$ cat config.mk
export PLATFORM = asap7
export DESIGN_NAME = seg_scan_drv
export DESIGN_NICKNAME = d
export VERILOG_FILES = /design/src/rtl/seg_pkg.sv /design/src/rtl/seg7_decode.sv /design/src/rtl/seg_scan_drv.sv
export SDC_FILE = /design/constraint.sdc
export NUM_CORES = 1
export LEC_CHECK = 0
export BUFFER_PORTS_ARGS = -buffer_cell BUFx2_ASAP7_75t_R
export CORE_MARGIN = 0.75
export CORE_UTILIZATION = 60
export CORNER = BC
export CTS_BUF_LIST = BUFx16f_ASAP7_75t_R
export DETAILED_ROUTE_END_ITERATION = 10
export HOLD_SLACK_MARGIN = 3.0
export PLACE_DENSITY = 0.82
export SLEW_MARGIN = 20
export SYNTH_ARGS = -nofsm -noshare
export SYNTH_HDL_FRONTEND = slang
export SYNTH_SLANG_ARGS = --single-unit
$ cat constraint.sdc
# times in ps, capacitances in fF
create_clock -name CLK -period 350 [get_ports CLK]
set_clock_uncertainty 15 [all_clocks]
set_input_delay 70 -clock CLK [delete_from_list [all_inputs] [get_ports CLK]]
set_output_delay 70 -clock CLK [all_outputs]
set_load 2 [all_outputs]
$ cat src/rtl/seg_pkg.sv
// Shared constants for the seven-segment scan driver: segment bit positions
// and active-low hex glyphs in {g,f,e,d,c,b,a} order.
package seg_pkg;

  localparam int unsigned SEG_A  = 0;
  localparam int unsigned SEG_B  = 1;
  localparam int unsigned SEG_C  = 2;
  localparam int unsigned SEG_D  = 3;
  localparam int unsigned SEG_E  = 4;
  localparam int unsigned SEG_F  = 5;
  localparam int unsigned SEG_G  = 6;
  localparam int unsigned SEG_DP = 7;

  localparam logic [7:0] SEG_OFF = 8'hFF;

  localparam logic [6:0] HEX_SEG [16] = '{
    7'h40, 7'h79, 7'h24, 7'h30, 7'h19, 7'h12, 7'h02, 7'h78,
    7'h00, 7'h10, 7'h08, 7'h03, 7'h46, 7'h21, 7'h06, 7'h0E
  };

endpackage

$ cat src/rtl/seg7_decode.sv
// Combinational hex digit to active-low seven-segment pattern (no dp).
module seg7_decode
  import seg_pkg::*;
(
  input  logic [3:0] hex_i,
  output logic [6:0] seg_o
);

  assign seg_o = HEX_SEG[hex_i];

endmodule

$ cat src/rtl/seg_scan_drv.sv
// Multiplexed N-digit seven-segment driver with dead time, frame-synchronous
// loading and leading-zero blanking; per-digit blinking built when SEG_BLINK_EN is defined.
module seg_scan_drv
  import seg_pkg::*;
#(
  parameter int unsigned NUM_DIGITS   = 4,
  parameter int unsigned SCAN_PERIOD  = 100_000,
  parameter int unsigned DEAD_CYCLES  = 0,
  parameter int unsigned BLINK_FRAMES = 64
) (
  input  logic                    CLK,
  input  logic                    RST_N,
  input  logic [4*NUM_DIGITS-1:0] VAL,
  input  logic [NUM_DIGITS-1:0]   DP,
  input  logic                    LOAD,
  input  logic                    BLANK_LZ,
  input  logic [NUM_DIGITS-1:0]   BLINK,
  output logic [7:0]              SEG,
  output logic [NUM_DIGITS-1:0]   ANODE,
  output logic                    FRAME
);

  localparam int unsigned PW = $clog2(SCAN_PERIOD);
  localparam int unsigned IW = (NUM_DIGITS > 1) ? $clog2(NUM_DIGITS) : 1;

  logic                    run_q;
  logic [PW-1:0]           pcnt_q, pcnt_d;
  logic [IW-1:0]           idx_q, idx_d;
  logic [4*NUM_DIGITS-1:0] hold_val_q, hold_val_d, disp_val_q, disp_val_d;
  logic [NUM_DIGITS-1:0]   hold_dp_q, hold_dp_d, disp_dp_q, disp_dp_d;
  logic                    pend_q, pend_d;
  logic [7:0]              seg_q, seg_d;
  logic [NUM_DIGITS-1:0]   anode_q, anode_d;
  logic                    frame_q;
  logic                    tc, wrap, dead_d, lz_run;
  logic [NUM_DIGITS-1:0]   lz_mask, blink_mask;
  logic [6:0]              dec_seg;

  assign tc   = (pcnt_q == PW'(SCAN_PERIOD - 1));
  assign wrap = run_q && tc && (idx_q == IW'(NUM_DIGITS - 1));

  // Outputs are decoded from next-state values so SEG/ANODE land on the same edge as PCNT/IDX.
  always_comb begin
    pcnt_d     = '0;
    idx_d      = '0;
    if (run_q) begin
      pcnt_d = tc ? '0 : pcnt_q + PW'(1);
      idx_d  = idx_q;
      if (tc) idx_d = (idx_q == IW'(NUM_DIGITS - 1)) ? '0 : idx_q + IW'(1);
    end
    hold_val_d = LOAD ? VAL : hold_val_q;
    hold_dp_d  = LOAD ? DP  : hold_dp_q;
    pend_d     = wrap ? 1'b0 : (LOAD ? 1'b1 : pend_q);
    disp_val_d = disp_val_q;
    disp_dp_d  = disp_dp_q;
    if (wrap && LOAD) begin
      disp_val_d = VAL;
      disp_dp_d  = DP;
    end else if (wrap && pend_q) begin
      disp_val_d = hold_val_q;
      disp_dp_d  = hold_dp_q;
    end
  end

  generate
    if (DEAD_CYCLES == 0) begin : g_nodead
      assign dead_d = 1'b0;
    end else begin : g_dead
      assign dead_d = (32'(pcnt_d) < DEAD_CYCLES);
    end
  endgenerate

  always_comb begin
    lz_mask = '0;
    lz_run  = BLANK_LZ;
    for (int unsigned k = 0; k < NUM_DIGITS - 1; k++) begin
      if (lz_run && disp_val_d[4*(NUM_DIGITS-1-k) +: 4] == 4'h0 && !disp_dp_d[NUM_DIGITS-1-k])
        lz_mask[NUM_DIGITS-1-k] = 1'b1;
      else
        lz_run = 1'b0;
    end
  end

`ifdef SEG_BLINK_EN
  localparam int unsigned BW = (BLINK_FRAMES > 1) ? $clog2(BLINK_FRAMES) : 1;
  logic [BW-1:0] bcnt_q, bcnt_d;
  logic          phase_q, phase_d;

  always_comb begin
    bcnt_d  = bcnt_q;
    phase_d = phase_q;
    if (wrap) begin
      if (bcnt_q == BW'(BLINK_FRAMES - 1)) begin
        bcnt_d  = '0;
        phase_d = ~phase_q;
      end else begin
        bcnt_d = bcnt_q + BW'(1);
      end
    end
  end

  assign blink_mask = phase_d ? '0 : BLINK;

  always_ff @(posedge CLK) begin
    if (!RST_N) begin
      bcnt_q  <= '0;
      phase_q <= 1'b1;
    end else begin
      bcnt_q  <= bcnt_d;
      phase_q <= phase_d;
    end
  end
`else
  localparam int unsigned UNUSED_BLINK_FRAMES = BLINK_FRAMES;
  logic unused_blink;
  assign unused_blink = ^BLINK;
  assign blink_mask   = '0;
`endif

  seg7_decode u_dec (
    .hex_i (disp_val_d[4*int'(idx_d) +: 4]),
    .seg_o (dec_seg)
  );

  always_comb begin
    seg_d = SEG_OFF;
    if (!dead_d && !lz_mask[idx_d] && !blink_mask[idx_d]) begin
      seg_d[6:0]    = dec_seg;
      seg_d[SEG_DP] = ~disp_dp_d[idx_d];
    end
    for (int unsigned i = 0; i < NUM_DIGITS; i++)
      anode_d[i] = dead_d || (32'(idx_d) != i);
  end

  always_ff @(posedge CLK) begin
    if (!RST_N) begin
      run_q      <= 1'b0;
      pcnt_q     <= '0;
      idx_q      <= '0;
      hold_val_q <= '0;
      hold_dp_q  <= '0;
      pend_q     <= 1'b0;
      disp_val_q <= '0;
      disp_dp_q  <= '0;
      seg_q      <= SEG_OFF;
      anode_q    <= '1;
      frame_q    <= 1'b0;
    end else begin
      run_q      <= 1'b1;
      pcnt_q     <= pcnt_d;
      idx_q      <= idx_d;
      hold_val_q <= hold_val_d;
      hold_dp_q  <= hold_dp_d;
      pend_q     <= pend_d;
      disp_val_q <= disp_val_d;
      disp_dp_q  <= disp_dp_d;
      seg_q      <= seg_d;
      anode_q    <= anode_d;
      frame_q    <= wrap;
    end
  end

  assign SEG   = seg_q;
  assign ANODE = anode_q;
  assign FRAME = frame_q;

endmodule

==> reports/results.tsv, run 1 <==
metric	value	unit
critPathLaunchType	flop	
reg2regPathDepth	11	
worst_slack	5.34	ps
synth_area	58.2	µm²
synthTopCellsByArea	DFFHQNx1, NAND2x1, OA211x2	
cts_tree	done	
cts_buffer_depth	2	
grt_max_degree	27	
fp-row-count	36	
end_kind	flop	
portBuffers	36	
power_density	12000	mW/mm²
worstPathCellList	OR5x1 > OR3x2 > BUFx3 > OR4x1 > OAI21x1 > NOR3x1 > OR4x1 > BUFx3 > NOR2x1 > AO221x1 > OR2x2	
gp_congestion	0.574	
slew_headroom	0.751	
cts_root_buf	BUFx16f	
dp_hpwl	748	µm
yosys.area.top_type	DFFHQNx1	
worstMarginPinSlew	79.6	ps
clk_pin_slew_worst_paths	10	ps
initial_core_util	0.609	
fin_crit	345	ps
status	finished clean	
fin_crit_sh	0.985	
finalSetupViolCount	0	
ys_ff_latch	74	
grt_use_total	0.107	
r2r_start	pcnt_q[2]	
design.core.area	95.5	µm²
cp.arrival	357	ps
pre_cts_ws	8.61	ps
syn_avg_cell_area	0.131	µm²
drive_above_1_share	0.365	
hold_violations	0	
globalRouteOverflowTotal	0	
r2r-end	SEG[6]	
rsz0062_at_grt	no	
max_freq	2900	MHz
hold_path_depth	1	
cts-htree-levels	3	
crit_path_max_fanout	11	
cts_resized	0	
die_h	11.4	µm
cts_setup_buffers	0	
placed_area	62.5	µm²
first_pass_iters	3	
drtAntennaViolNets	0	
syn_inst	444	
cp_top_family	simple AND/OR/NAND/NOR gates	
drv_cap	0	
synth_top_area_frac	0.371	
dieWidth	11.4	µm
dieArea	129	µm²
drtIter0Drc	143	
min_from	idx_q[1]	
wl	1.04	mm
min_to	ANODE[1]	
synth_nets	472	
layout.nets	511	
synth_cell_types	35	
fillers	447	
wire_per_inst	1.86	µm
p_leak	44.2	nW
critPathKind	reg -> reg	
multiInputGateArea	32.4	µm²
clock-sinks	74	
cp.buffers_inverters	2	
crit_start	pcnt_q[2]	
layout.cells.non_filler	560	
setup_tns	0	ps
slowest_stage	OR5x1	
ctsHoldBuffers	0	
final_cell_area	66.2	µm²
antenna_cells	0	
regToRegSetupSlack	5	ps
yosysWarnings	1	
dr_total_vias	4115	
grt_pass1_wl	1.75	mm
hold_path.class	reg -> reg	
place_inst	544	
syn_to_final_growth	13.7	%
clock_latency	38	ps
seq_area_frac_synth	0.371	
grt_pass1_vias	3908	
avgViaCountPerCell	7.35	
ir_drop	4.26	mV
final-max-slew-violation-count	0	
regArea	21.6	µm²
io_pins	41	
worst_path_largest_cell_delay	44	ps
worstPathRequired	362	ps
cts_buffers	9	
power	0.000791	W
drc	0	
-- layout make-up --
cell class | count | share of cell area
Multi-Input combinational cell | 304 | 0.490
Clock buffer | 10 | 0.0485
Tap cell | 72 | 0.0317
Sequential cell | 74 | 0.326
Clock inverter | 6 | 0.00683
Timing Repair Buffer | 61 | 0.0753
Inverter | 33 | 0.0218
-- cell usage in the layout (no fill, tap or decap), types with 7 or more instances in the layout --
master    count
OR2x2         9
AO21x1       10
BUFx2        36
OR3x1        22
BUFx16f      10
OA31x2        7
INVx1        33
AOI211x1     12
NOR2x1       24
OAI21x1       7
NOR3x1       11
OR4x1        14
DFFHQNx1     74
BUFx3        22
OA21x2        9
AND3x1       20
AND2x2       38
OA211x2      29
AND4x1       24
NAND2x1      45
-- worst reg2reg max path, stage delays in order, from the launching register on --
cell,delay [ps]
DFFHQNx1,43
OR5x1,45
OR3x2,34
BUFx3,24
OR4x1,34
OAI21x1,12
NOR3x1,17
OR4x1,44
BUFx3,25
NOR2x1,11
AO221x1,18
OR2x2,13
-- flip-flops by register name (all words and copies together), names as in the netlist, 2 cells and up --
name and cells:
ANODE 4, SEG 8, disp_dp_q 4, disp_val_q 16
hold_dp_q 4, hold_val_q 16, idx_q 2, pcnt_q 17
-- per-layer routing --
layer	up-vias	wire (µm)	global-route usage
M7	-	0	0
M6	0	0	0
M5	0	28	0.0314
M4	34	95	0.0273
M3	215	516	0.219
M2	2228	404	0.240
M1	1638	-	-
-- cells by family (layout without fill, tap and decap cells) --
family	Yosys count	after routing	share of synthesized area
and+or+nand+nor	215	215	0.352
AOI/OAI and AO/OA	84	84	0.191
DFF	74	74	0.371
buffers and inverters	66	110	0.0726
xor gates and xnor gates	4	4	0.0110
adders and majority gates	1	1	0.00225
-- worst max path at each step --
stage,to,slack (ps),depth (start not counted)
after floorplan,SEG[3],13,12
after global placement,SEG[6],11,11
after detailed placement,SEG[6],9,11
after CTS,SEG[5],9,10
after global routing,SEG[5],0.2,10
final,SEG[6],5,11
-- cell usage after synthesis --
master / n
OR4x1: 14
OR2x2: 9
OA211x2: 29
OR5x1: 2
MAJx2: 1
OR3x2: 1
AOI21x1: 1
BUFx2: 25
BUFx12f: 1
AOI211x1: 12
AO32x1: 2
OA31x2: 7
BUFx4f: 1
AND5x1: 2
BUFx6f: 1
XOR2x2: 4
NOR2x1: 24
OAI21x1: 7
AND3x1: 20
AO31x2: 1
OA21x2: 9
OR3x1: 22
AND2x4: 1
AND2x2: 38
AND4x1: 24
INVx1: 33
AO21x1: 10
AO221x1: 3
NAND2x1: 45
NAND3x1: 2
BUFx3: 5
NOR3x1: 11
AO211x2: 1
DFFHQNx1: 74
AO22x1: 2
-- where the power goes --
group	internal [W]	total (W)	switching, W	leakage, nW
logic	0.0000195	0.0000398	0.0000202	28.9
clock network	0.000267	0.000418	0.000151	3.57
registers	0.000328	0.000333	0.00000546	11.8
total	0.000614	0.000791	0.000177	44.2
-- through the flow --
step	utilization	hold WS, ps
2_1_floorplan	-	28.7
3_3_place_gp	0.654	27.3
3_5_place_dp	0.654	27.7
4_1_cts	0.693	28.0
5_1_grt	0.693	30.4
6_report	0.693	27.6
(Power assumes the default switching activity.)
==> run 2: changes to the inputs <==
--- a/config.mk
+++ b/config.mk
@@ -6,13 +6,16 @@
 export NUM_CORES = 1
 export LEC_CHECK = 0
 export BUFFER_PORTS_ARGS = -buffer_cell BUFx2_ASAP7_75t_R
+export CELL_PAD_IN_SITES_DETAIL_PLACEMENT = 1
+export CELL_PAD_IN_SITES_GLOBAL_PLACEMENT = 2
 export CORE_MARGIN = 0.75
-export CORE_UTILIZATION = 60
+export CORE_UTILIZATION = 40
 export CORNER = BC
 export CTS_BUF_LIST = BUFx16f_ASAP7_75t_R
+export CTS_CLUSTER_SIZE = 20
 export DETAILED_ROUTE_END_ITERATION = 10
 export HOLD_SLACK_MARGIN = 3.0
-export PLACE_DENSITY = 0.82
+export PLACE_DENSITY_LB_ADDON = 0.1
 export SLEW_MARGIN = 20
 export SYNTH_ARGS = -nofsm -noshare
 export SYNTH_HDL_FRONTEND = slang
==> constraint.sdc (replaced) <==
# times in ps, capacitances in fF
create_clock -name CLK -period 350 [get_ports CLK]
set_clock_uncertainty 15 [all_clocks]
set_input_delay 17.5 -clock CLK [delete_from_list [all_inputs] [get_ports CLK]]
set_output_delay 17.5 -clock CLK [all_outputs]
set_load 2 [all_outputs]
==> run 2 against run 1 <==
  * Sequential share of layout area down 1.7 points
  * Wire length up 20%
  * Global-route usage is 1.7 points lower
  * Setup slack improved by 4.9 ps
  * Highest routed layer unchanged
==> reports/results.tsv, run 2 (synthesized netlist as in run 1, its figures left out) <==
metric	value	unit	change
cp.arrival	352	ps	-5 ps
globalRouteOverflowTotal	0		unchanged
dieWidth	13.6	µm	+20%
wl	1.25	mm	+20%
clock_power_share	0.496		-0.033
multiInputGateArea	32.5	µm²	+0.41%
ir_drop	3.17	mV	-26%
largest_reg_flops	17		unchanged
final_cell_mix	BUFx2, DFFHQNx1, NAND2x1		
grt_pass1_wl	2.02	mm	+15%
drtIter0Drc	119		-17%
drtAntennaViolNets	0		unchanged
worstPathCellList	OR2x2 > OR5x1 > BUFx3 > OR4x1 > OAI21x1 > OR3x1 > AND4x1 > BUFx3 > MAJx2 > AO22x1 > OR2x2		
status	finished clean		
final-max-slew-violation-count	0		unchanged
pre_cts_ws	4.76	ps	-3.85 ps
syn_to_final_growth	20.1	%	
crit_start	pcnt_q[10]		
avgViaCountPerCell	6.81		-7.3%
slew_headroom	0.616		-0.135
largestRegisters	pcnt_q (17), disp_val_q (16), hold_val_q (16)		
regToRegSetupSlack	10	ps	+5 ps
r2r-end	SEG[5]		
antenna_cells	0		unchanged
endpoint	SEG[5]		
clk_pin_slew_worst_paths	8	ps	-2 ps
cts_buffer_depth	2		unchanged
fp-row-count	44		+22%
finish.utilization	0.489		-0.204
initial_core_util	0.407		-0.202
fin_crit	340	ps	-4.95 ps
slowest_stage	OR5x1		
pwr-share-comb	0.066		+0.016
design.core.area	143	µm²	+50%
final_cell_area	69.9	µm²	+5.7%
place_inst	566		+4.0%
end_kind	flop		
p_int	0.000594	W	-3.2%
worst_slack	10.3	ps	+4.95 ps
cts-htree-levels	3		unchanged
dp_hpwl	883	µm	+18%
first_pass_iters	3		unchanged
drive_above_1_share	0.418		+0.0532
regMostFlops	pcnt_q		
dr_total_vias	4249		+3.3%
dieArea	184	µm²	+43%
wire_per_inst	2.01	µm	+7.7%
crit_path_max_fanout	9		-2
power_density	10900	mW/mm²	-8.7%
critPathLaunchType	flop		
p_leak	46.7	nW	+5.5%
worst_path_largest_cell_delay	53	ps	+9 ps
switchingPower	0.000169	W	-4.6%
grt_max_degree	40		+48%
fillers	930		+110%
seqPwrFrac	0.438		+0.017
layout.nets	559		+9.4%
hold_path.class	in -> reg		
clock_latency	38	ps	about the same
min_from	VAL[3]		
grt_pass1_vias	4193		+7.3%
clock-sinks	74		unchanged
gp_congestion	0.547		-4.7%
critPathKind	reg -> reg		
worstPathRequired	362	ps	about the same
regArea	21.6	µm²	unchanged
worstMarginPinSlew	123	ps	+43.3 ps
cts_tree	done		
r2r_start	pcnt_q[10]		
drv_cap	0		unchanged
reg2regPathDepth	11		unchanged
finalSetupViolCount	0		unchanged
layout.cells.non_filler	624		+11%
placed_area	63.5	µm²	+1.5%
io_pins	41		unchanged
portBuffers	36		unchanged
fin_crit_sh	0.971		-0.0141
cts_root_buf	BUFx16f		
max_freq	2940	MHz	+1.5%
cts_buffers	9		unchanged
holdWs	7.88	ps	-19.7 ps
die_h	13.6	µm	+20%
layout_commonest_cell	BUFx2		
grt_use_total	0.0893		-0.0172
drc	0		unchanged
hold_violations	0		unchanged
p_sw_frac	0.221		-0.00241
[run 2: changes by cell type in the layout (fill, tap and decap cells not counted), sizes merged]
| cell | before | now |
|---|---|---|
| INV | 39 | 40 |
| BUF | 71 | 118 |
[run 2: how the worst min path moves through the flow]
stage	cells past startpoint	end	slack [ps]
2_1_floorplan	0	run_q	-7
3_3_place_gp	3	disp_val_q[7]	25
3_5_place_dp	3	disp_val_q[7]	25
4_1_cts	4	disp_val_q[3]	6
5_1_grt	4	disp_val_q[3]	6
6_report	4	disp_val_q[3]	8
[run 2: worst max-delay path, delay by kind of cell, from the launching register on]
family	cells	cell delay, ps
fa+ha+maj	1	17
simple gates	6	176
compound gates	2	26
flops	1	37
buf+inv	2	52
[run 2: final cells by class]
cell class                      instances  area share
Sequential cell                        74       0.309
Clock inverter                          7     0.00542
Multi-Input combinational cell        304       0.465
Timing Repair Buffer                  109       0.122
Tap cell                               88      0.0367
Clock buffer                            9      0.0413
Inverter                               33      0.0206
[run 2: what timing repair did]
item | 4_1_cts | 5_1_grt
setup endpoints to repair | 0 | 2
setup buffers | 0 | 1
resized for setup | 0 | 1
hold endpoints to repair | 38 | 0
hold buffers | 41 | 0
[run 2: per-layer routing]
metal	wire, µm	GRT usage	part of all wire	vias up
M5	28	0.0282	0.022	0
M1	-	-	-	1734
M6	0	0	0	0
M2	562	0.210	0.45	2338
M3	611	0.176	0.49	143
M4	51	0.0203	0.041	34
M7	0	0	0	-
[run 2: power by group through the flow]
stage,clock (W),sequential [W],combinational [W]
global route,0.000397,0.000333,0.0000533
detailed placement,0,0.000341,0.0000405
global placement,0,0.000341,0.0000402
CTS,0.000383,0.000334,0.0000507
finish,0.000379,0.000334,0.0000504
floorplan,0,0.000341,0.0000273
[run 2: metrics by stage]
| stage | TNS [ps] | total power, W |
|---|---|---|
| floorplan | 0 | 0.000368 |
| global placement | 0 | 0.000381 |
| detailed placement | 0 | 0.000382 |
| CTS | 0 | 0.000768 |
| global route | -0.0544 | 0.000784 |
| finish | 0 | 0.000763 |
==> run 3: changes to the inputs <==
--- a/config.mk
+++ b/config.mk
@@ -5,11 +5,12 @@
 export SDC_FILE = /design/constraint.sdc
 export NUM_CORES = 1
 export LEC_CHECK = 0
+export ABC_AREA = 1
 export BUFFER_PORTS_ARGS = -buffer_cell BUFx2_ASAP7_75t_R
 export CELL_PAD_IN_SITES_DETAIL_PLACEMENT = 1
 export CELL_PAD_IN_SITES_GLOBAL_PLACEMENT = 2
 export CORE_MARGIN = 0.75
-export CORE_UTILIZATION = 40
+export CORE_UTILIZATION = 39
 export CORNER = BC
 export CTS_BUF_LIST = BUFx16f_ASAP7_75t_R
 export CTS_CLUSTER_SIZE = 20
==> run 3 against run 2 <==
  * Sequential cell count unchanged
  * Sequential power about the same
  * Critical path depth up 5
  * Critical endpoint is now SEG[0]
  * Highest routed layer unchanged
  * Largest power group unchanged
  * Die area up 13%
  * Cell area up 13%
  * First-iteration DRC count down 48%
==> reports/results.tsv, run 3 <==
metric	value	unit	change
status	finished clean		
io_pins	41		unchanged
ys_ff_latch	74		unchanged
cts_buffers	9		unchanged
synthTopCellsByCount	NAND2x1, DFFHQNx1, INVx1		
design.core.area	163	µm²	+14%
hold_path.class	in -> reg		
switchingPower	0.000183	W	+8.5%
clk_pin_slew_worst_paths	9	ps	about the same
synth_flop_cell	DFFHQNx1		
ir_drop	2.99	mV	-5.7%
synth_nets	565		+20%
slew_headroom	0.693		+0.0768
gp_congestion	0.547		about the same
fin_crit	339	ps	-0.444 ps
synth_area	65.0	µm²	+12%
yosysWarnings	1		unchanged
cts_tree	done		
fin_crit_sh	0.969		-0.00127
dr_total_vias	4640		+9.2%
synth_top_area_frac	0.332		-0.0386
clock_latency	37	ps	about the same
largestRegisters	pcnt_q (17), disp_val_q (16), hold_val_q (16)		
finalSetupViolCount	0		unchanged
syn_inst	537		+21%
drive_above_1_share	0.327		-0.0908
p_int	0.000623	W	+4.8%
cts-htree-levels	3		unchanged
grt_pass1_wl	2.24	mm	+11%
clock_power_share	0.513		+0.017
worstMarginPinSlew	98.4	ps	-24.6 ps
worst_path_largest_cell_delay	47	ps	-6 ps
layout_commonest_cell	NAND2x1		
slowest_stage	DFFHQNx1		
wire_per_inst	1.86	µm	-7.2%
wl	1.37	mm	+9.4%
final-max-slew-violation-count	0		unchanged
final_cell_mix	NAND2x1, BUFx2, DFFHQNx1, INVx1, NOR2x1		
yosys.area.top_type	DFFHQNx1		
die_h	14.4	µm	+6.2%
seq_area_frac_synth	0.332		-0.0386
antenna_cells	0		unchanged
drtAntennaViolNets	0		unchanged
portBuffers	36		unchanged
dieArea	208	µm²	+13%
worstPathCellList	NOR2x2 > NAND3x2 > NOR2x2 > NAND3x2 > NOR3x2 > BUFx3 > NAND2x1 > AOI21x1 > OAI21x1 > NAND2x1 > NAND2x2 > BUFx6f > NAND2x1 > AOI21x1 > NOR2x1 > NAND2x1		
syn_avg_cell_area	0.121	µm²	-7.7%
syn_to_final_growth	21.1	%	
first_pass_iters	3		unchanged
hold_violations	0		unchanged
rsz0062_at_grt	no		
cp.arrival	352	ps	about the same
fp-row-count	47		+6.8%
seqPwrFrac	0.414		-0.024
drc	0		unchanged
crit_path_max_fanout	7		-2
holdWs	5.34	ps	-2.54 ps
max_freq	2950	MHz	+0.13%
regMostFlops	pcnt_q		
drtIter0Drc	62		-48%
critPathKind	reg -> reg		
dieWidth	14.4	µm	+6.2%
grt_use_total	0.0846		-0.00474
grt_max_degree	32		-20%
p_sw_frac	0.227		+0.00596
critPathLaunchType	flop		
synth_cell_types	31		-11%
initial_core_util	0.398		-0.00851
grt_pass1_vias	4786		+14%
synth_most_common_cell	NAND2x1		
dp_hpwl	989	µm	+12%
worst_path_most_repeated_cell	NAND2x1		
end_kind	flop		
worstPathRequired	363	ps	about the same
avgViaCountPerCell	6.30		-7.4%
p_leak	53.5	nW	+15%
pwr-share-comb	0.073		+0.007
layout.nets	665		+19%
largest_reg_flops	17		unchanged
synthTopCellsByArea	DFFHQNx1, NAND2x1, NOR2x1		
power_density	10200	mW/mm²	-6.1%
globalRouteOverflowTotal	0		unchanged
drv_cap	0		unchanged
cts_buffer_depth	2		unchanged
clock-sinks	74		unchanged
cts_root_buf	BUFx16f		
setup_tns	0	ps	unchanged
synthArstFlopShare	0		unchanged
## run 3: path summary, 6_finish.rpt
check                               start           end  slack, ps  cells after the start
worst max register to register  pcnt_q[0]        SEG[0]         11                     16
worst min register to register  pcnt_q[3]     pcnt_q[3]         31                      2
worst max-delay path            pcnt_q[0]        SEG[0]         11                     16
worst min-delay path                DP[2]  hold_dp_q[2]          5                      4
## run 3: power by group through the flow
stage / sequential, W / combinational, W / clock, W
2_1_floorplan: 0.000341 / 0.0000345 / 0
3_3_place_gp: 0.000341 / 0.0000469 / 0
3_5_place_dp: 0.000341 / 0.0000474 / 0
4_1_cts: 0.000334 / 0.0000586 / 0.000418
5_1_grt: 0.000334 / 0.0000621 / 0.000427
6_report: 0.000333 / 0.0000589 / 0.000414
## run 3: metal layers
metal	vias up	global-route usage	wire length [µm]
M5	0	0.0227	24
M1	1918	-	-
M2	2572	0.193	595
M3	119	0.176	694
M7	-	0	0
M6	0	0	0
M4	31	0.0177	55
## run 3: cell type report
class | count | area (µm²)
Clock inverter | 6 | 0.365
Inverter | 76 | 3.41
Fill cell | 1177 | 84.4
Tap cell | 94 | 2.74
Multi-Input combinational cell | 365 | 38.3
Clock buffer | 10 | 3.21
Timing Repair Buffer | 111 | 9.05
Sequential cell | 74 | 21.6
## run 3: worst max-delay path, delay by kind of cell, from the launching register on
kind	cells	cell delay [ps]
compound gates	3	49
buf+inv	2	39
flops	1	47
simple gates	11	169
## run 3: cells by family after synthesis
logic type	synth area share
simple gates	0.361
compound gates	0.225
buf+inv	0.0817
flops	0.332
## run 3: per-stage QoR
step                      instances  utilization  cell area (µm²)  worst slack [ps]  power [W]
after floorplan                 537            -             65.0              28.8   0.000375
after global placement          667        0.434             70.8              8.55   0.000388
after detailed placement        667        0.434             70.8              7.13   0.000388
after CTS                       728        0.476             77.7              9.93   0.000810
after global routing            736        0.482             78.7             0.535   0.000823
final                           736        0.482             78.7              10.7   0.000806
## run 3: timing repair
action	4_1_cts	5_1_grt
hold buffers	45	0
endpoints found under the setup margin	0	5
resized for setup	0	5
setup buffers	0	7
hold endpoints to repair	33	0
